This run uses the IHP SG13G2 PDK with a modified .lib file. The gates' delay, capacitance and power values were changed, so the results differ from those of the original IHP SG13G2. The other PDK files (.lef, .gds, wire RC) are unchanged.

--- src/rtl/message_display_mux.sv ---
// Time-multiplexed 7-segment driver: scan counter, loadable display register,
// built-in character ROM, blink and blank modes.
module message_display_mux #(
  parameter int NUM_DIGITS     = 4,
  parameter int PRESCALE       = 50000,
  parameter int CHAR_W         = 5,
  parameter int SEG_ACTIVE_LOW = 1,
  parameter int BLINK_DIV      = 64
) (
  input  logic                         clk,
  input  logic                         rst_n,
  input  logic [NUM_DIGITS*CHAR_W-1:0] chars,
  input  logic                         load,
  input  logic                         enable,
  input  logic                         blink_en,
  output logic [6:0]                   seg,
  output logic [NUM_DIGITS-1:0]        dig,
  output logic                         frame_tick
);

  localparam int IDX_W = (NUM_DIGITS > 1) ? $clog2(NUM_DIGITS) : 1;
  localparam int PS_W  = (PRESCALE > 1) ? $clog2(PRESCALE) : 1;
  localparam int BD_W  = (BLINK_DIV > 1) ? $clog2(BLINK_DIV) : 1;
  localparam logic POL = (SEG_ACTIVE_LOW != 0);

  logic [PS_W-1:0]       prescale_reg;
  logic [IDX_W-1:0]      idx_reg;
  logic [CHAR_W-1:0]     disp_reg [NUM_DIGITS];
  logic                  wrap_reg;
  logic                  frame_tick_reg;
  logic [BD_W-1:0]       frame_cnt_reg;
  logic                  phase_reg;
  logic [6:0]            seg_reg;
  logic [NUM_DIGITS-1:0] dig_reg;

  logic                  slot_end;
  logic                  idx_last;
  logic                  blink_wrap;
  logic                  phase_next;
  logic [6:0]            seg_next;
  logic [NUM_DIGITS-1:0] dig_next;

  function automatic logic [6:0] glyph(input logic [CHAR_W-1:0] code);
    logic [6:0] g;
    g = 7'b0000000;
    case (int'(code))
      0:       g = 7'b1111110;
      1:       g = 7'b0110000;
      2:       g = 7'b1101101;
      3:       g = 7'b1111001;
      4:       g = 7'b0110011;
      5:       g = 7'b1011011;
      6:       g = 7'b1011111;
      7:       g = 7'b1110000;
      8:       g = 7'b1111111;
      9:       g = 7'b1111011;
      10:      g = 7'b1110111;
      11:      g = 7'b1001110;
      12:      g = 7'b1001111;
      13:      g = 7'b1000111;
      14:      g = 7'b1100111;
      15:      g = 7'b0001110;
      16:      g = 7'b0000001;
      17:      g = 7'b1011011;
      default: g = 7'b0000000;
    endcase
    return g;
  endfunction

  assign slot_end   = (prescale_reg == PS_W'(PRESCALE - 1));
  assign idx_last   = (idx_reg == IDX_W'(NUM_DIGITS - 1));
  assign blink_wrap = wrap_reg && (frame_cnt_reg == BD_W'(BLINK_DIV - 1));
  // Using the post-edge phase lets blanking start exactly on the frame boundary.
  assign phase_next = phase_reg ^ blink_wrap;

  always_comb begin
    seg_next = {7{POL}};
    dig_next = {NUM_DIGITS{POL}};
    if (enable && !(blink_en && phase_next)) begin
      seg_next = glyph(disp_reg[idx_reg]) ^ {7{POL}};
      dig_next = (NUM_DIGITS'(1) << idx_reg) ^ {NUM_DIGITS{POL}};
    end
  end

  always_ff @(posedge clk or negedge rst_n) begin
    if (!rst_n) begin
      prescale_reg   <= '0;
      idx_reg        <= '0;
      wrap_reg       <= 1'b0;
      frame_tick_reg <= 1'b0;
      frame_cnt_reg  <= '0;
      phase_reg      <= 1'b0;
      seg_reg        <= {7{POL}};
      dig_reg        <= {NUM_DIGITS{POL}};
    end else begin
      if (slot_end) begin
        prescale_reg <= '0;
        idx_reg      <= idx_last ? '0 : idx_reg + 1'b1;
      end else begin
        prescale_reg <= prescale_reg + 1'b1;
      end
      // Two-stage pulse so frame_tick lines up with the output register showing digit 0.
      wrap_reg       <= slot_end && idx_last;
      frame_tick_reg <= wrap_reg;
      if (wrap_reg) begin
        frame_cnt_reg <= blink_wrap ? '0 : frame_cnt_reg + 1'b1;
      end
      phase_reg <= phase_next;
      seg_reg   <= seg_next;
      dig_reg   <= dig_next;
    end
  end

  // Display register captures independently of the scan, so load never disturbs idx.
  generate
    for (genvar gi = 0; gi < NUM_DIGITS; gi++) begin : g_disp
      always_ff @(posedge clk or negedge rst_n) begin
        if (!rst_n) begin
          disp_reg[gi] <= '1;
        end else if (load) begin
          disp_reg[gi] <= chars[gi*CHAR_W +: CHAR_W];
        end
      end
    end
  endgenerate

  assign seg        = seg_reg;
  assign dig        = dig_reg;
  assign frame_tick = frame_tick_reg;

endmodule

--- config.mk ---
export PLATFORM = ihp-sg13g2
export DESIGN_NAME = message_display_mux
export DESIGN_NICKNAME = d
export VERILOG_FILES = /design/src/rtl/message_display_mux.sv
export SDC_FILE = /design/constraint.sdc
export NUM_CORES = 1
export LEC_CHECK = 0
export BUFFER_PORTS_ARGS = -buffer_cell sg13g2_buf_2
export CORE_UTILIZATION = 63
export CTS_BUF_LIST = sg13g2_buf_2
export DETAILED_ROUTE_END_ITERATION = 6
export GPL_TIMING_DRIVEN = 0
export LIB_FILES = /design/modified/sg13g2_stdcell_typ_1p20V_25C.lib
export PLACE_DENSITY = 0.89
export SLEW_MARGIN = 20
export SYNTH_ARGS = -nofsm -noshare
export SYNTH_HDL_FRONTEND = slang
export SYNTH_SLANG_ARGS = --single-unit
--- constraint.sdc ---
create_clock -name clk -period 1.7 [get_ports clk]
set_input_delay 0.255 -clock clk [delete_from_list [all_inputs] [get_ports clk]]
set_output_delay 0.255 -clock clk [all_outputs]
set_load 0.02 [all_outputs]
--- ihp-sg13g2_excerpts/config.mk ---
# From ihp-sg13g2/config.mk (excerpt)
# The design's config.mk overrides what is set with ?=.
export DONT_USE_CELLS += \
sg13g2_lgcp_1 \
sg13g2_sighold \
sg13g2_slgcp_1 \
sg13g2_dfrbp_2
export IO_PLACER_V ?= Metal2
export IO_PLACER_H ?= Metal3
export MIN_ROUTING_LAYER    ?= Metal2
export MAX_ROUTING_LAYER    ?= Metal5
--- ihp-sg13g2_excerpts/tech.lef ---
# From ihp-sg13g2/lef/sg13g2_tech.lef (excerpt)
LAYER Metal2
  TYPE ROUTING ;
  DIRECTION VERTICAL ;
  PITCH 0.48 ;
  WIDTH 0.20 ;
END Metal2
LAYER Metal3
  TYPE ROUTING ;
  DIRECTION HORIZONTAL ;
  PITCH 0.42 ;
  WIDTH 0.20 ;
END Metal3
LAYER Metal4
  TYPE ROUTING ;
  DIRECTION VERTICAL ;
  PITCH 0.48 ;
  WIDTH 0.20 ;
END Metal4
LAYER Metal5
  TYPE ROUTING ;
  DIRECTION HORIZONTAL ;
  PITCH 0.42 ;
  WIDTH 0.20 ;
END Metal5
# From ihp-sg13g2/lef/sg13g2_stdcell.lef (excerpt)
SITE CoreSite
  CLASS CORE ;
  SIZE 0.48 BY 3.78 ;
END CoreSite
--- ihp-sg13g2_excerpts/setRC.tcl ---
# From ihp-sg13g2/setRC.tcl (excerpt)
# kohm/um and pF/um, for estimates until the routed wires are extracted.
set_layer_rc -layer Metal2 -resistance 2.53519E-03 -capacitance 1.69121E-04
set_layer_rc -layer Metal3 -resistance 1.54329E-03 -capacitance 1.82832E-04
set_layer_rc -layer Metal4 -resistance 6.31424E-04 -capacitance 1.66454E-04
set_layer_rc -layer Metal5 -resistance 6.84051E-04 -capacitance 8.57431E-05
set_wire_rc -signal -resistance 2.07259E-03 -capacitance 1.73072E-04
set_wire_rc -clock -resistance 2.48603E-03 -capacitance 1.44812E-04
--- ihp-sg13g2_excerpts/modified/cells.lib ---
/* modified .lib (not the original values) */
/* Excerpt of the modified library that the flow read. Cells: for some kinds of gate, the type with
   the most total area after synthesis of the first run. It also covers part of the worst setup path
   after synthesis of the first run. Some of that path's arcs have their delay table, with only the
   index points near the path's slews and loads. Where several tables fit an arc's edges, the
   slowest sets its delay; tables that set no delay on this path are left out. The other tables are
   samples, cut to their first index points. Everything else is left out. */
/* /design/modified/sg13g2_stdcell_typ_1p20V_25C.lib (modified) */
library (sg13g2_stdcell_typ_1p20V_25C) {
  delay_model : table_lookup;
  capacitive_load_unit (1,pf);
  leakage_power_unit : "1pW";
  time_unit : "1ns";
  voltage_unit : "1V";
  input_threshold_pct_fall : 50;
  input_threshold_pct_rise : 50;
  nom_voltage : 1.2;
  output_threshold_pct_fall : 50;
  output_threshold_pct_rise : 50;
  slew_lower_threshold_pct_fall : 20;
  slew_lower_threshold_pct_rise : 20;
  slew_upper_threshold_pct_fall : 80;
  slew_upper_threshold_pct_rise : 80;
  power_lut_template (POWER_7x7ds1) {
    variable_1 : input_transition_time;
    variable_2 : total_output_net_capacitance;
  }
  lu_table_template (TIMING_DELAY_7x7ds1) {
    variable_1 : input_net_transition;
    variable_2 : total_output_net_capacitance;
  }
  power_lut_template (passive_POWER_7x1ds1) {
    variable_1 : input_transition_time;
  }
  cell (sg13g2_a21oi_1) {
    area : 9.072;
    cell_leakage_power : 84.713;
    pin (Y) {
      direction : "output";
      function : "!((A1*A2)+B1)";
      timing () {
        related_pin : "A1";
        timing_sense : negative_unate;
        timing_type : combinational;
        cell_rise (TIMING_DELAY_7x7ds1) {
          index_1 ("0.0186, 0.0966");
          index_2 ("0.001, 0.0234, 0.039");
          values ( \
            "0.0379973, 0.144749, 0.217676", \
            "0.0588447, 0.171041, 0.244311" \
          );
        }
      }
      internal_power () {
        related_pin : "B1";
        rise_power (POWER_7x7ds1) {
          index_1 ("0.0186, 0.0966, 0.174");
          index_2 ("0.001, 0.0234, 0.039");
          values ( \
            "0.0030426, 0.00364966, 0.00359366", \
            "0.00296195, 0.00331201, 0.00337718", \
            "0.00317088, 0.00320815, 0.00328888" \
          );
        }
      }
    }
    pin (A1) {
      direction : "input";
      capacitance : 0.00213988;
    }
    pin (A2) {
      direction : "input";
      capacitance : 0.00216514;
    }
    pin (B1) {
      direction : "input";
      capacitance : 0.00204359;
    }
  }
  cell (sg13g2_and4_1) {
    area : 14.5152;
    cell_leakage_power : 161.024;
    pin (X) {
      direction : "output";
      function : "(A*B*C*D)";
      timing () {
        related_pin : "B";
        timing_sense : positive_unate;
        timing_type : combinational;
        cell_rise (TIMING_DELAY_7x7ds1) {
          index_1 ("0.0186, 0.0966");
          index_2 ("0.001, 0.0234");
          values ( \
            "0.116101, 0.191825", \
            "0.142912, 0.218896" \
          );
        }
      }
      timing () {
        related_pin : "D";
        timing_sense : positive_unate;
        timing_type : combinational;
        cell_rise (TIMING_DELAY_7x7ds1) {
          index_1 ("0.0186, 0.0966, 0.174");
          index_2 ("0.001, 0.0234, 0.039");
          values ( \
            "0.127099, 0.202489, 0.243918", \
            "0.152533, 0.228272, 0.269586", \
            "0.171214, 0.247904, 0.289208" \
          );
        }
      }
    }
    pin (A) {
      direction : "input";
      capacitance : 0.00168254;
    }
    pin (B) {
      direction : "input";
      capacitance : 0.00177201;
    }
    pin (C) {
      direction : "input";
      capacitance : 0.00176874;
    }
    pin (D) {
      direction : "input";
      capacitance : 0.0017744;
    }
  }
  cell (sg13g2_buf_2) {
    area : 9.072;
    pin (X) {
      direction : "output";
      function : "A";
      timing () {
        related_pin : "A";
        timing_sense : positive_unate;
        timing_type : combinational;
        cell_rise (TIMING_DELAY_7x7ds1) {
          index_1 ("0.0186, 0.0966");
          index_2 ("0.001, 0.0468, 0.078");
          values ( \
            "0.0538256, 0.121154, 0.163168", \
            "0.0897681, 0.158134, 0.200102" \
          );
        }
      }
    }
    pin (A) {
      direction : "input";
      capacitance : 0.00222637;
    }
  }
  cell (sg13g2_buf_8) {
    area : 23.5872;
    cell_leakage_power : 623.421;
    pin (X) {
      direction : "output";
      function : "A";
    }
    pin (A) {
      direction : "input";
      capacitance : 0.00728091;
    }
  }
  cell (sg13g2_dfrbpq_1) {
    area : 48.9888;
    cell_leakage_power : 357.361;
    pin (Q) {
      direction : "output";
      function : "IQ";
      timing () {
        related_pin : "CLK";
        timing_sense : non_unate;
        timing_type : rising_edge;
        cell_rise (TIMING_DELAY_7x7ds1) {
          index_1 ("0.0186, 0.0966");
          index_2 ("0.001, 0.0234, 0.039");
          values ( \
            "0.167254, 0.237065, 0.283413", \
            "0.207455, 0.277881, 0.324353" \
          );
        }
      }
    }
    pin (CLK) {
      direction : "input";
      capacitance : 0.0026035;
      internal_power () {
        rise_power (passive_POWER_7x1ds1) {
          index_1 ("0.0186, 0.0966");
          values ( \
            "0.0114887, 0.0110869" \
          );
        }
      }
    }
    pin (D) {
      direction : "input";
      capacitance : 0.00133444;
    }
    pin (RESET_B) {
      direction : "input";
      capacitance : 0.00478146;
    }
    ff (IQ,IQN) {
      clear : "RESET_B'";
      clocked_on : "CLK";
      next_state : "D";
    }
  }
  cell (sg13g2_inv_1) {
    area : 5.4432;
    cell_leakage_power : 90.0946;
    pin (Y) {
      direction : "output";
      function : "!(A)";
      timing () {
        related_pin : "A";
        timing_sense : negative_unate;
        timing_type : combinational;
        cell_rise (TIMING_DELAY_7x7ds1) {
          index_1 ("0.0186, 0.0966, 0.174");
          index_2 ("0.001, 0.0234");
          values ( \
            "0.0199478, 0.08235", \
            "0.0386384, 0.123558", \
            "0.0479755, 0.156199" \
          );
        }
      }
    }
    pin (A) {
      direction : "input";
      capacitance : 0.00200722;
    }
  }
  cell (sg13g2_mux4_1) {
    area : 38.1024;
    cell_leakage_power : 427.777;
    pin (X) {
      direction : "output";
      function : "(A0*(!S0*!S1))+(A1*(S0*!S1))+(A2*(!S0*S1))+(A3*(S0*S1))";
      timing () {
        related_pin : "A0";
        timing_sense : positive_unate;
        timing_type : combinational;
        cell_rise (TIMING_DELAY_7x7ds1) {
          index_1 ("0.0186, 0.0966");
          index_2 ("0.001, 0.0234, 0.039");
          values ( \
            "0.131993, 0.208488, 0.251656", \
            "0.163628, 0.240252, 0.283437" \
          );
        }
      }
    }
    pin (A0) {
      direction : "input";
      capacitance : 0.00225374;
    }
    pin (A1) {
      direction : "input";
      capacitance : 0.00223539;
    }
    pin (A2) {
      direction : "input";
      capacitance : 0.00225265;
    }
    pin (A3) {
      direction : "input";
      capacitance : 0.00230268;
    }
    pin (S0) {
      direction : "input";
      capacitance : 0.00668151;
    }
    pin (S1) {
      direction : "input";
      capacitance : 0.00406462;
    }
  }
  cell (sg13g2_nand2_1) {
    area : 7.2576;
    cell_leakage_power : 58.4968;
    pin (Y) {
      direction : "output";
      function : "!(A*B)";
    }
    pin (A) {
      direction : "input";
      capacitance : 0.00222217;
    }
    pin (B) {
      direction : "input";
      capacitance : 0.00229315;
    }
  }
  cell (sg13g2_nand4_1) {
    area : 10.8864;
    pin (Y) {
      direction : "output";
      function : "!(A*B*C*D)";
      timing () {
        related_pin : "C";
        timing_sense : negative_unate;
        timing_type : combinational;
        cell_fall (TIMING_DELAY_7x7ds1) {
          index_1 ("0.0186, 0.0966");
          index_2 ("0.001, 0.0234, 0.039");
          values ( \
            "0.0665193, 0.215976, 0.318882", \
            "0.0880656, 0.241166, 0.344422" \
          );
        }
      }
    }
    pin (A) {
      direction : "input";
      capacitance : 0.00221069;
    }
    pin (B) {
      direction : "input";
      capacitance : 0.00231796;
    }
    pin (C) {
      direction : "input";
      capacitance : 0.00233238;
    }
    pin (D) {
      direction : "input";
      capacitance : 0.00230949;
    }
  }
  cell (sg13g2_nor2_1) {
    area : 7.2576;
    cell_leakage_power : 124.385;
    pin (Y) {
      direction : "output";
      function : "!(A+B)";
    }
    pin (A) {
      direction : "input";
      capacitance : 0.00261498;
    }
    pin (B) {
      direction : "input";
      capacitance : 0.00251039;
    }
  }
  cell (sg13g2_nor2_2) {
    area : 10.8864;
    pin (Y) {
      direction : "output";
      function : "!(A+B)";
      timing () {
        related_pin : "B";
        timing_sense : negative_unate;
        timing_type : combinational;
        cell_rise (TIMING_DELAY_7x7ds1) {
          index_1 ("0.0186, 0.0966");
          index_2 ("0.001, 0.0234, 0.039");
          values ( \
            "0.0304397, 0.0973309, 0.142075", \
            "0.0505532, 0.130577, 0.176326" \
          );
        }
      }
    }
    pin (A) {
      direction : "input";
      capacitance : 0.00499086;
    }
    pin (B) {
      direction : "input";
      capacitance : 0.00481972;
    }
  }
  cell (sg13g2_o21ai_1) {
    area : 9.072;
    cell_leakage_power : 89.9144;
    pin (Y) {
      direction : "output";
      function : "!((A1+A2)*B1)";
      timing () {
        related_pin : "A1";
        timing_sense : negative_unate;
        timing_type : combinational;
        cell_rise (TIMING_DELAY_7x7ds1) {
          index_1 ("0.0186, 0.0966, 0.174");
          index_2 ("0.001, 0.0234");
          values ( \
            "0.0761993, 0.254935", \
            "0.108697, 0.291876", \
            "0.129828, 0.323492" \
          );
        }
      }
    }
    pin (A1) {
      direction : "input";
      capacitance : 0.00259609;
    }
    pin (A2) {
      direction : "input";
      capacitance : 0.00257226;
    }
    pin (B1) {
      direction : "input";
      capacitance : 0.00247142;
    }
  }
  cell (sg13g2_or3_1) {
    area : 12.7008;
    cell_leakage_power : 112.169;
    pin (X) {
      direction : "output";
      function : "(A+B+C)";
      timing () {
        related_pin : "A";
        timing_sense : positive_unate;
        timing_type : combinational;
        cell_rise (TIMING_DELAY_7x7ds1) {
          index_1 ("0.0186, 0.0966");
          index_2 ("0.001, 0.0234, 0.039");
          values ( \
            "0.0451895, 0.0925379, 0.123135", \
            "0.0738094, 0.121434, 0.152003" \
          );
        }
      }
    }
    pin (A) {
      direction : "input";
      capacitance : 0.00179002;
    }
    pin (B) {
      direction : "input";
      capacitance : 0.00174406;
    }
    pin (C) {
      direction : "input";
      capacitance : 0.00165813;
    }
  }
  cell (sg13g2_xnor2_1) {
    area : 14.5152;
    cell_leakage_power : 270.726;
    pin (Y) {
      direction : "output";
      function : "!(A^B)";
      internal_power () {
        related_pin : "B";
        rise_power (POWER_7x7ds1) {
          index_1 ("0.0186, 0.0966, 0.174");
          index_2 ("0.001, 0.0234, 0.039");
          values ( \
            "0.00867058, 0.00863454, 0.00843783", \
            "0.00830304, 0.00847488, 0.00843312", \
            "0.00830912, 0.00849008, 0.00843014" \
          );
        }
      }
    }
    pin (A) {
      direction : "input";
      capacitance : 0.0059591;
    }
    pin (B) {
      direction : "input";
      capacitance : 0.00539361;
    }
  }
  cell (sg13g2_xor2_1) {
    area : 14.5152;
    pin (X) {
      direction : "output";
      function : "(A^B)";
      timing () {
        related_pin : "B";
        timing_sense : positive_unate;
        timing_type : combinational;
        when : "!A";
        cell_fall (TIMING_DELAY_7x7ds1) {
          index_1 ("0.0186, 0.0966");
          index_2 ("0.001, 0.0234, 0.039");
          values ( \
            "0.0906802, 0.158901, 0.198315", \
            "0.125639, 0.195478, 0.235229" \
          );
        }
      }
    }
    pin (A) {
      direction : "input";
      capacitance : 0.00608999;
    }
    pin (B) {
      direction : "input";
      capacitance : 0.00544375;
    }
  }
}
(results with the modified .lib)
Word level (Yosys, flattened, before mapping)
Memories as Yosys holds them, arrays and structs flattened.
Cells that the tools add are included.
{"block": "word_totals", "word_cells": 39, "memories": 1, "ff_bits": 58, "inputBits": 25, "mem_bits_ro": 224, "out_inout_bits": 12}
{"memory": "(name not given)", "words": 32, "width": 7, "read_ports": 1, "rd_ports_with_merged_regs": 0, "wr": 0, "line_no": "46", "text": "case (int'(code))"}
{"block": "op_classes", "n_eq_ne": 3, "shift": 1, "n_lt_le_gt_ge": 1, "n_reduce_logical": 5, "n_bitwise": 4, "addsub": 3, "muxes": 9}
{"operator": "$add 16x1->16 const B", "n": 1}
{"operator": "$eq 16x16->1 const B", "n": 1}
{"operator": "$mux 16", "n": 1}
{"operator": "$mux 7", "n": 2}
{"operator": "$bmux 5 s2", "n": 1}
{"operator": "$mux 5", "n": 2}
{"operator": "$not 7->7", "n": 1}
{"operator": "$add 6x1->6 const B", "n": 1}
{"operator": "$eq 6x6->1 const B", "n": 1}
{"operator": "$mux 6", "n": 1}
{"operator": "$logic_and 1x1->1", "n": 4}
{"operator": "$mux 4", "n": 1}
{"operator": "$not 4->4", "n": 1}
{"operator": "$shl 1x2->4 const A", "n": 1}
{"operator": "$ge 3x3->1 const B", "n": 1}
{"operator": "$not 2->3", "n": 1}
{"operator": "$add 2x1->2 const B", "n": 1}
{"operator": "$eq 2x2->1 const B", "n": 1}
{"operator": "$mux 2", "n": 1}
{"operator": "$logic_not 1->1", "n": 1}
{"operator": "$xor 1x1->1", "n": 1}

Logic depth before layout (Yosys ltp)
Gate-level depths: netlist of the first run.
{"block": "depth", "ltp_word": 9, "ltp_mapped": 7, "mapped_depth_nobuf": 5}

Worst setup path before layout of the first run
Ideal clock, no wire load.
{"block": "synth_timing", "path_kind": "flip-flop to flip-flop", "startpoint": "reg prescale_reg[0]", "endpoint": "reg prescale_reg[15]", "arrival_time_ns": 0.913, "required_ns": 1.572, "setup_ns": 0.128, "period_less_slack_ns": 1.041, "stages_incl_launch_ff": 8, "setup_slack_ns": 0.659, "cell_sequence": "dfrbpq_1 > and4_1 > buf_2 > and4_1 > buf_2 > nand4_1 > xor2_1 > nor2_2"}
{"block": "synth_between", "elab_chain_cells": 2, "word_cells_on_any_way": 3}
{"item": "start: declaration", "line_no": "26", "text": "logic [PS_W-1:0] prescale_reg;"}
{"item": "start signal: assignment", "line_no": "100", "text": "prescale_reg <= prescale_reg + 1'b1;"}
{"item": "$add 16x1->16 / $eq 16x16->1 (equally long branches)", "line_no": "100, 70"}
{"item": "$mux 16 *", "line_no": "96", "text": "if (slot_end) begin"}
Mark *: on every way between the ends. The rest lies on a longest branch, timed or not.
A chain may end at the register's enable or synchronous reset.

Worst setup path after layout of the first run
{"block": "layout_timing", "startpoint": "reg idx_reg[0]", "endpoint": "reg seg_reg[3], in the netlist seg[3]"}
{"block": "layout_between", "elab_chain_cells": 8}
{"item": "start: declaration", "line_no": "27", "text": "logic [IDX_W-1:0] idx_reg;"}
{"item": "start signal: assignment", "line_no": "98", "text": "idx_reg <= idx_last ? '0 : idx_reg + 1'b1;"}
{"item": "$not 2->3 (implied by the code)", "line_no": "80", "text": "seg_next = glyph(disp_reg[idx_reg]) ^ {7{POL}};"}
{"item": "$bmux 5 s2", "line_no": "80"}
{"item": "$mux 5 (implied by the code) (2 in a row)", "line_no": "80"}
{"item": "$mem_v2 32x7"}
{"item": "$mux 7", "line_no": "79", "text": "if (enable && !(blink_en && phase_next)) begin"}
{"item": "$not 7->7 (no line)"}
{"item": "$mux 7", "line_no": "79"}
{"item": "end signal: assignment", "line_no": "93", "text": "seg_reg <= {7{POL}};"}
{"item": "end signal: assignment", "line_no": "109", "text": "seg_reg <= seg_next;"}
{"item": "end: declaration", "line_no": "33", "text": "logic [6:0] seg_reg;"}
Every way passes these cells. The select of a mux whose other input is x is not followed.

Use of the excerpt's cells after synthesis of the first run
{"lib_cell": "dfrbpq_1", "n": 58, "total_area_um2": 2841.4}
{"lib_cell": "a21oi_1", "n": 29, "total_area_um2": 263.1}
{"lib_cell": "xnor2_1", "n": 16, "total_area_um2": 232.2}
{"lib_cell": "nor2_1", "n": 29, "total_area_um2": 210.5}
{"lib_cell": "mux4_1", "n": 5, "total_area_um2": 190.5}
{"lib_cell": "buf_8", "n": 6, "total_area_um2": 141.5}
{"lib_cell": "xor2_1", "n": 9, "total_area_um2": 130.6}
{"lib_cell": "nand2_1", "n": 15, "total_area_um2": 108.9}
{"lib_cell": "inv_1", "n": 17, "total_area_um2": 92.5}
{"lib_cell": "and4_1", "n": 6, "total_area_um2": 87.1}
{"lib_cell": "o21ai_1", "n": 4, "total_area_um2": 36.3}
{"lib_cell": "nor2_2", "n": 3, "total_area_um2": 32.7}
{"lib_cell": "buf_2", "n": 3, "total_area_um2": 27.2}
{"lib_cell": "nand4_1", "n": 2, "total_area_um2": 21.8}
{"lib_cell": "or3_1", "n": 1, "total_area_um2": 12.7}
{"lib_cell": "other types (12)", "n": 44, "total_area_um2": 453.6}
{"lib_cell": "all cells", "n": 247, "total_area_um2": 4882.6}

Slew, load and delay along the worst setup path after synthesis of the first run
Ideal clock, no wire load.
{"block": "synth_launch", "path_kind": "flip-flop to flip-flop", "launch_clk_at_ns": 0.0000}
{"lib_cell": "dfrbpq_1", "arc": "CLK -> Q", "edges": "rise -> rise", "input_slew_ns": 0.0000, "load_cap_pF": 0.0142, "cell_delay_ns": 0.1986, "out_arrival_ns": 0.1986}
{"lib_cell": "and4_1", "arc": "B -> X", "edges": "rise -> rise", "input_slew_ns": 0.0724, "load_cap_pF": 0.0023, "cell_delay_ns": 0.1389, "out_arrival_ns": 0.3374}
{"lib_cell": "buf_2", "arc": "A -> X", "edges": "rise -> rise", "input_slew_ns": 0.0332, "load_cap_pF": 0.0139, "cell_delay_ns": 0.0795, "out_arrival_ns": 0.4169}
{"lib_cell": "and4_1", "arc": "D -> X", "edges": "rise -> rise", "input_slew_ns": 0.0388, "load_cap_pF": 0.0023, "cell_delay_ns": 0.1380, "out_arrival_ns": 0.5549}
{"lib_cell": "buf_2", "arc": "A -> X", "edges": "rise -> rise", "input_slew_ns": 0.0333, "load_cap_pF": 0.0142, "cell_delay_ns": 0.0801, "out_arrival_ns": 0.6350}
{"lib_cell": "nand4_1", "arc": "C -> Y", "edges": "rise -> fall", "input_slew_ns": 0.0395, "load_cap_pF": 0.0054, "cell_delay_ns": 0.1016, "out_arrival_ns": 0.7365}
{"lib_cell": "xor2_1", "arc": "B -> X", "edges": "fall -> fall", "input_slew_ns": 0.0859, "load_cap_pF": 0.0047, "cell_delay_ns": 0.1323, "out_arrival_ns": 0.8689}
{"lib_cell": "nor2_2", "arc": "B -> Y", "edges": "fall -> rise", "input_slew_ns": 0.0664, "load_cap_pF": 0.0013, "cell_delay_ns": 0.0439, "out_arrival_ns": 0.9127}
{"block": "synth_capture", "arrival_time_ns": 0.9127, "required_ns": 1.5718, "setup_slack_ns": 0.6591}

(results with the modified .lib)
==> results of run 1 <==
-- per-stage QoR --
stage / total power, mW / hold slack (ps) / cells
5_1_grt: 2.84 / 28.7 / 327
3_3_place_gp: 2.18 / 256 / 282
4_1_cts: 2.75 / 64.7 / 327
6_report: 2.74 / 71.4 / 327
2_1_floorplan: 2.11 / 239 / 247
3_5_place_dp: 2.20 / 253 / 304
-- cell type report --
cell class | instances | area, um^2 | area share
Timing Repair Buffer | 57 | 479 | 0.0860
Inverter | 17 | 92.5 | 0.0166
Buffer | 15 | 212 | 0.0381
Clock buffer | 23 | 209 | 0.0375
Sequential cell | 58 | 2840 | 0.510
Multi-Input combinational cell | 157 | 1740 | 0.312
-- cells by family after synthesis --
logic type      share of synthesized area
buf+inv                            0.0624
compound gates                     0.0639
flops                               0.582
mux                                0.0465
xor+xnor                           0.0743
simple gates                        0.171
-- worst reg2reg max path, stage delays in order (launching register included) --
cell and delay (ps):
dfrbpq_1 220, buf_8 80, buf_2 150, mux4_1 270
buf_8 80, buf_1 130, xnor2_1 130, o21ai_1 120
nor4_1 70, nor3_1 110
-- timing repair --
action | 4_1_cts | 5_1_grt
setup endpoints to repair | 0 | 1
setup buffers | 0 | 0
endpoints found under the hold margin | 0 | 0
resized for setup | 0 | 1
-- placed cells by master, fill, tap and decap left out, drive strengths merged, types with 2 or more instances in the layout --
cell    Yosys  routed
buf        15      95
dfrbpq     58      58
nor2       32      32
a21oi      29      29
inv        17      17
xnor2      16      16
nand2      15      15
xor2        9       9
nor3        9       9
nand2b      7       7
nand3       7       7
and4        6       6
mux4        5       5
o21ai       4       4
nor4        4       4
and3        3       3
nor2b       3       3
mux2        2       2
and2        2       2
nand4       2       2
-- layer usage --
layer,track usage,share of wire,routed length [um]
Metal5,0,0.0039,30
Metal4,0.000306,0.010,79
Metal3,0.117,0.43,3270
Metal2,0.192,0.56,4310
-- power groups by stage --
stage	Clock, mW	Combinational, mW	Sequential (mW)
after CTS	0.577	0.211	1.97
after global routing	0.643	0.235	1.97
after floorplan	0	0.126	1.99
final	0.566	0.212	1.97
after detailed placement	0	0.211	1.99
after global placement	0	0.188	1.99
-- path summary, 6_finish.rpt --
path / cells after the start / slack (ps) / endpoint
min: 2 / 70 / disp_reg[16]
max reg2reg: 9 / 190 / seg[3]
min in group asynchronous: 2 / 340 / idx_reg[0]
max: 9 / 190 / seg[3]
min reg2reg: 0 / 270 / frame_tick
max in group asynchronous: 4 / 850 / dig[1]
==> metrics.txt, run 1 <==
status finished with violations; failing checks max-fanout violations; largest net degree at the start of global routing 17; Die Y 123 um; drt first-iter violations 122; Post-Route WL 7.69 mm; width of the die 123 um; pins over their fanout limit 1; Net Sw Frac 0.145; Reg power frac 0.716; placed wire-length estimate 5.81 mm; # DRC 0; Setup-failing EPs final 0; wire length of the first global-routing pass 12.7 mm; antenna cell count 0; commonest cells in the netlist dfrbpq_1, a21oi_1, nor2_1, inv_1, xnor2_1; Final GP Congestion 0.513; ranking of synthesized cells by area dfrbpq_1, a21oi_1, xnor2_1, nor2_1, mux4_1; Initial DRT Pass Iterations 4; Slew Viols, Final 0; Final Cycle Share 0.890; GRT Util Overall 0.0751; Pwr per Cell Area 493 nW/um^2; Yosys reg bits 58; CP max stage cell mux4_1; initial core utilization 0.672; grt total ovfl 0; Area Overhead vs Synth 14.1%; Layout fillers 295; Syn Nets 272; post-place setup slack 103 ps; Post-CTS Hold Fix Bufs 0; Worst Path Required 1840 ps; Fmax achieved 661 MHz; Comb pwr share 0.077; critical-path cell list buf_8 > buf_2 > mux4_1 > buf_8 > buf_1 > xnor2_1 > o21ai_1 > nor4_1 > nor3_1; Clk pin slew, worst setup/hold paths 60 ps; max reg flops 20; final worst setup slack 188 ps; Leakage 137 nW; P_int 2.35 mW; Final Cell Area 5570 um^2; post-synthesis sequential area ratio 0.582; Crit Path Max Fanout 8; Post-Syn Area per Cell 19.8 um^2; Netlist cell types 27; origin of the worst setup path idx_reg[0]; RSZ-0062 raised after global routing no; Clock Skew 11.9 ps; warnings from Yosys 1; initial antenna violation count 0; vias in the first global route 2054; Hold WC Path Type in -> reg; tap cells 0; Hold Crit Start chars[1]; Largest stage delay, worst path 270 ps; Post-synth top flop dfrbpq_1; area leader, netlist dfrbpq_1; CTS max path bufs 2; final core area utilization 0.767; CTS Root Cell buf_2; top-count cell post-synth dfrbpq_1; die area 15100 um^2; via count 1922; WP buf/inv 4; TritonCTS buffer count 17; Max Cap Viol 0; final hold vios 0; CP arrival 1650 ps; CORE AREA 7260 um^2; Synth Cell Area 4880 um^2; Clk network pwr share 0.206; Nets 348; Rows 22; detail-routed via count per cell 5.88; worst ir drop on vdd 3690 uV; Rel. slew slack 0.915; CP dominant cell by count buf_8; CTS H-tree depth 4; CTS tree built; Final min period 1510 ps; clk sinks 58; Least-Margin Pin Slew 213 ps; Cells after Synth 247; ratio of cells with drive above 1 in the final layout 0.226; Ports 37; cell family with most CP delay buffers and inverters; top cell type's share of synthesized area 0.582; Psw 0.399 mW; Worst setup EP type flop; reg-to-reg startpoint idx_reg[0]; worst-skew pair later-pin latency 290 ps; WL per Instance 23.5 um; IO Port Bufs 35; CP Launch Type flop; Detail Route Antenna Nets 0; Post-DP Area 5360 um^2; critical path class reg -> reg; setup_tns 0 ps
No activity file was read; power rests on OpenSTA's default activity.
==> run 2: changes to the inputs <==
- SETUP_SLACK_MARGIN: unset -> 0.4
(results with the modified .lib)
==> run 2 against run 1 <==
  * The run still ends with max-fanout violations unresolved
  * Die area did not move
  * Clock skew rose by 1.2 ps
  * First-iteration DRC count fell by 12%
  * Global-route usage rose by 0.12 points
  * Critical path type unchanged
==> metrics.txt, run 2 (synthesis gave the netlist of run 1 again) <==
Area Overhead vs Synth 18.5%; placed wire-length estimate 5.81 mm; GRT Util Overall 0.0763; CP arrival 1470 ps; P_int 2.37 mW; pins over their fanout limit 1; Clk network pwr share 0.207; internal reg-to-reg setup slack 370 ps; final core area utilization 0.796; Largest stage delay, worst path 210 ps; hold depth 2; Leakage 134 nW; Pwr per Cell Area 484 nW/um^2; final cell count without fillers 334; antenna cell count 0; critical path class reg -> reg; Hold Crit Start chars[11]; Clk pin slew, worst setup/hold paths 50 ps; via count 2185; final hold vios 0; Fmax achieved 753 MHz; Hold WC Path Type in -> reg; wire length of the first global-routing pass 12.9 mm; Rel. slew slack 0.906; Clock Skew 13.0 ps; WHS 84.3 ps; initial antenna violation count 0; critical-path cell list buf_8 > buf_16 > mux4_1 > buf_8 > buf_16 > buf_1 > nand2b_1 > nor3_2 > nor4_2 > nor3_2; CP max stage cell dfrbpq_2; max reg flops 20; Worst Path Required 1840 ps; Nets 355; status finished with violations; Slew Viols, Final 0; worst ir drop on vdd 3780 uV; vias in the first global route 2053; drt first-iter violations 107; FF-to-FF path depth 10; Max Cap Viol 0; Post-Route WL 9.67 mm; CTS Root Cell buf_2; leading cell type in the layout, fill and taps excluded buf_2; clk sinks 58; grt total ovfl 0; Worst setup EP type flop; Least-Margin Pin Slew 235 ps; Comb pwr share 0.090; Post-CTS Hold Fix Bufs 0; CORE AREA 7260 um^2; Reg power frac 0.703; die area 15100 um^2; Net Sw Frac 0.154; CTS max path bufs 2; largest net degree at the start of global routing 17; CTS tree built; Setup-failing EPs final 0; Ports 37; Crit Path Max Fanout 8; RSZ-0062 raised after global routing yes; CTS H-tree depth 4; Detail Route Antenna Nets 0; # DRC 0; most frequent cells in the layout buf_2, dfrbpq_1, a21oi_1, nor2_1, buf_1; Final min period 1330 ps; ratio of cells with drive above 1 in the final layout 0.275; reg-to-reg startpoint idx_reg[0]; RR Endpoint seg[3]; IO Port Bufs 35; setup_tns 0 ps; Final Cycle Share 0.781; Psw 0.432 mW; Worst Hold End disp_reg[6]; Initial DRT Pass Iterations 4; WL per Instance 29.0 um; width of the die 123 um; Final GP Congestion 0.513; Placed Cells 304; worst-skew pair later-pin latency 290 ps; CP Launch Type flop; tap cells 0; TritonCTS buffer count 17; detail-routed via count per cell 6.54; Rows 22; Die Y 123 um; initial core utilization 0.672; failing checks max-fanout violations; post-place setup slack 103 ps; final worst setup slack 372 ps
-- run 2: cell count changes in the layout (fill, tap and decap cells not counted), sizes merged --
cell  previous run  this run
buf             95       102
-- run 2: area by class of cell --
type | instances | area, um^2
Clock buffer | 23 | 209
Sequential cell | 58 | 2850
Buffer | 15 | 212
Inverter | 17 | 92.5
Multi-Input combinational cell | 157 | 1770
Timing Repair Buffer | 64 | 648
Fill cell | 254 | 1480
-- run 2: worst max path at each step --
stage / cells after the start / endpoint / start
floorplan: 7 / prescale_reg[15] / prescale_reg[0]
CTS: 9 / seg[3] / idx_reg[0]
finish: 10 / seg[3] / idx_reg[0]
global placement: 6 / seg[3] / wrap_reg
global route: 10 / seg[3] / idx_reg[0]
detailed placement: 9 / seg[3] / idx_reg[0]
-- run 2: repair_timing --
action / CTS / global route
gates resized for setup: 11 / 19
setup buffers: 1 / 6
pin swaps: 2 / 6
endpoints found under the setup margin: 9 / 10
hold endpoints to repair: 0 / 0
-- run 2: stage by stage --
| stage | power (mW) | area (um^2) |
|---|---|---|
| floorplan | 2.11 | 4880 |
| global placement | 2.18 | 5200 |
| detailed placement | 2.20 | 5360 |
| CTS | 2.76 | 5610 |
| global route | 2.89 | 5790 |
| finish | 2.80 | 5790 |
-- run 2: worst max-delay path: cells and delay by family, from the launching register on --
family	cells	cell delay, ps
flip-flops	1	210
AND/OR/NAND/NOR	4	400
buffers and inverters	5	360
multiplexers	1	210
-- run 2: per-layer routing --
layer / share of wire / track usage / up-vias / wire length [um]
Metal1: - / - / 1045 / -
Metal2: 0.51 / 0.197 / 996 / 4920
Metal3: 0.39 / 0.117 / 142 / 3770
Metal4: 0.10 / 0.000306 / 2 / 976
Metal5: 0.00031 / 0 / - / 3
-- run 2: power groups by stage --
| stage | logic (mW) | clock network [mW] | registers (mW) |
|---|---|---|---|
| after detailed placement | 0.211 | 0 | 1.99 |
| after global placement | 0.188 | 0 | 1.99 |
| after global routing | 0.271 | 0.651 | 1.97 |
| after floorplan | 0.126 | 0 | 1.99 |
| final | 0.251 | 0.581 | 1.97 |
| after CTS | 0.216 | 0.577 | 1.97 |
==> run 3: changes to the inputs <==
- CORE_UTILIZATION: 63 -> 58
- PLACE_DENSITY: 0.89 -> 0.83
- clock period: 1.7 -> 1.4 ns (I/O delays scaled with it)
(results with the modified .lib)
==> run 3 against run 2 <==
  * The flow still finishes with violations (max-fanout violations)
  * Count of clock-buffer cells in the layout is the same
  * Clock power up 31%
  * Highest routed layer unchanged
  * Register-to-register slack lost 250 ps
==> metrics.txt, run 3 (synthesis gave the netlist of run 1 again) <==
wire length of the first global-routing pass 13.8 mm; P_int 2.93 mW; CP Launch Type flop; placed wire-length estimate 5.68 mm; status finished with violations; initial core utilization 0.616; Clk pin slew, worst setup/hold paths 60 ps; Slew Viols, Final 0; vias in the first global route 2241; Area Overhead vs Synth 31.6%; CTS max path bufs 2; GRT Util Overall 0.0776; Die Y 127 um; setup_tns 0 ps; RSZ-0062 raised after global routing yes; TritonCTS buffer count 17; CP arrival 1440 ps; Net Sw Frac 0.163; Final min period 1280 ps; most frequent cells in the layout buf_2, buf_1, dfrbpq_1, nor2_1, a21oi_1; CORE AREA 7930 um^2; Detail Route Antenna Nets 0; width of the die 127 um; worst-skew pair later-pin latency 290 ps; Initial DRT Pass Iterations 4; final worst setup slack 117 ps; grt total ovfl 0; Least-Margin Pin Slew 239 ps; worst ir drop on vdd 6120 uV; Layout fillers 262; Pwr per Cell Area 546 nW/um^2; leading cell type in the layout, fill and taps excluded buf_2; Clk network pwr share 0.217; Reg power frac 0.681; Metal4 WL 765 um; Fmax achieved 780 MHz; max reg flops 20; largest net degree at the start of global routing 17; drt first-iter violations 203; Ports 37; Post-DP Area 5370 um^2; detail-routed via count per cell 6.00; WL per Instance 26.1 um; final hold vios 0; Leakage 147 nW; critical path class reg -> reg; Worst Path Required 1550 ps; FF-to-FF path depth 10; Crit Path Max Fanout 6; ratio of cells with drive above 1 in the final layout 0.312; CTS tree built; # DRC 0; wire length on Metal3 4.00 mm; CTS Root Cell buf_2; CTS H-tree depth 4; Final Cell Area 6420 um^2; Worst setup EP type flop; Nets 394; clk sinks 58; Post-Route WL 9.97 mm; hold depth 2; tap cells 0; IO Port Bufs 35; Max Cap Viol 0; pins over their fanout limit 1; Setup-failing EPs final 0; die area 16100 um^2; antenna cell count 0; Psw 0.572 mW; Comb pwr share 0.102; Hold WC Path Type in -> reg; Final Cycle Share 0.916; failing checks max-fanout violations; Rows 23; Rel. slew slack 0.905; wl on Metal2 5.18 mm; Clock Skew 17.0 ps; via count 2291; Final GP Congestion 0.506; post-place setup slack -160 ps; initial antenna violation count 0
## run 3: changes by cell type in the layout (fill, tap and decap cells not counted), moves of 3 or more
cell,previous run,this run
dlygate4sd3_1,0,4
dfrbpq_1,53,50
dfrbpq_2,5,8
nand2_2,1,5
buf_1,28,53
buf_8,8,14
nand2_1,14,10
inv_1,17,25
nor3_2,3,7
nor3_1,6,2
## run 3: layer usage
metal,global-route usage,share of wire,vias up
Metal5,0,0.0025,-
Metal4,0.00178,0.077,3
Metal3,0.116,0.40,102
Metal2,0.204,0.52,1053
Metal1,-,-,1133
## run 3: stage by stage
stage | hold WS, ps | power, mW | cells | util
finish | 34.1 | 3.50 | 382 | 0.810
detailed placement | 255 | 2.67 | 305 | 0.677
global placement | 253 | 2.65 | 282 | 0.656
CTS | 19.0 | 3.44 | 359 | 0.762
global route | -3.23 | 3.62 | 382 | 0.810
floorplan | 238 | 2.57 | 247 | -
## run 3: final timing paths
path | startpoint | to | slack [ps]
setup / recovery | idx_reg[0] | seg[3] | 120
hold / removal | chars[11] | disp_reg[6] | 30
setup reg to reg | idx_reg[0] | seg[3] | 120
hold reg to reg | disp_reg[15] | disp_reg[15] | 300
max in group asynchronous | rst_n | disp_reg[18] | 630
min in group asynchronous | rst_n | prescale_reg[7] | 220
## run 3: power by group through the flow
stage / Sequential, mW / Clock (mW) / Combinational (mW)
global route: 2.39 / 0.841 / 0.388
CTS: 2.39 / 0.753 / 0.297
global placement: 2.42 / 0 / 0.230
floorplan: 2.41 / 0 / 0.152
finish: 2.39 / 0.760 / 0.359
detailed placement: 2.42 / 0 / 0.253
## run 3: critical path, stage by stage, from the launching register on
cell      delay (ps)
dfrbpq_1         200
buf_8             80
buf_16            70
mux4_1           220
buf_8             80
buf_16            70
buf_8             70
nand3_1           60
o21ai_1           80
nor4_2           160
nor3_2            70
## run 3: final cells by class
type | count | area [um^2] | share of cell area
plain buffers | 15 | 243 | 0.0378
clock buffers | 23 | 209 | 0.0325
clock inverters | 9 | 49.0 | 0.00762
inverters | 17 | 98.0 | 0.0152
multi-input cells | 157 | 1860 | 0.289
flip-flops and latches | 58 | 2860 | 0.445
repair buffers | 103 | 1110 | 0.173
## run 3: what timing repair did
| item | in CTS | in global routing |
|---|---|---|
| hold buffers | 0 | 4 |
| resized for setup | 41 | 27 |
| setup buffers | 22 | 19 |
| pin swaps | 15 | 17 |
| setup endpoints to repair | 23 | 21 |
| hold endpoints to repair | 0 | 4 |
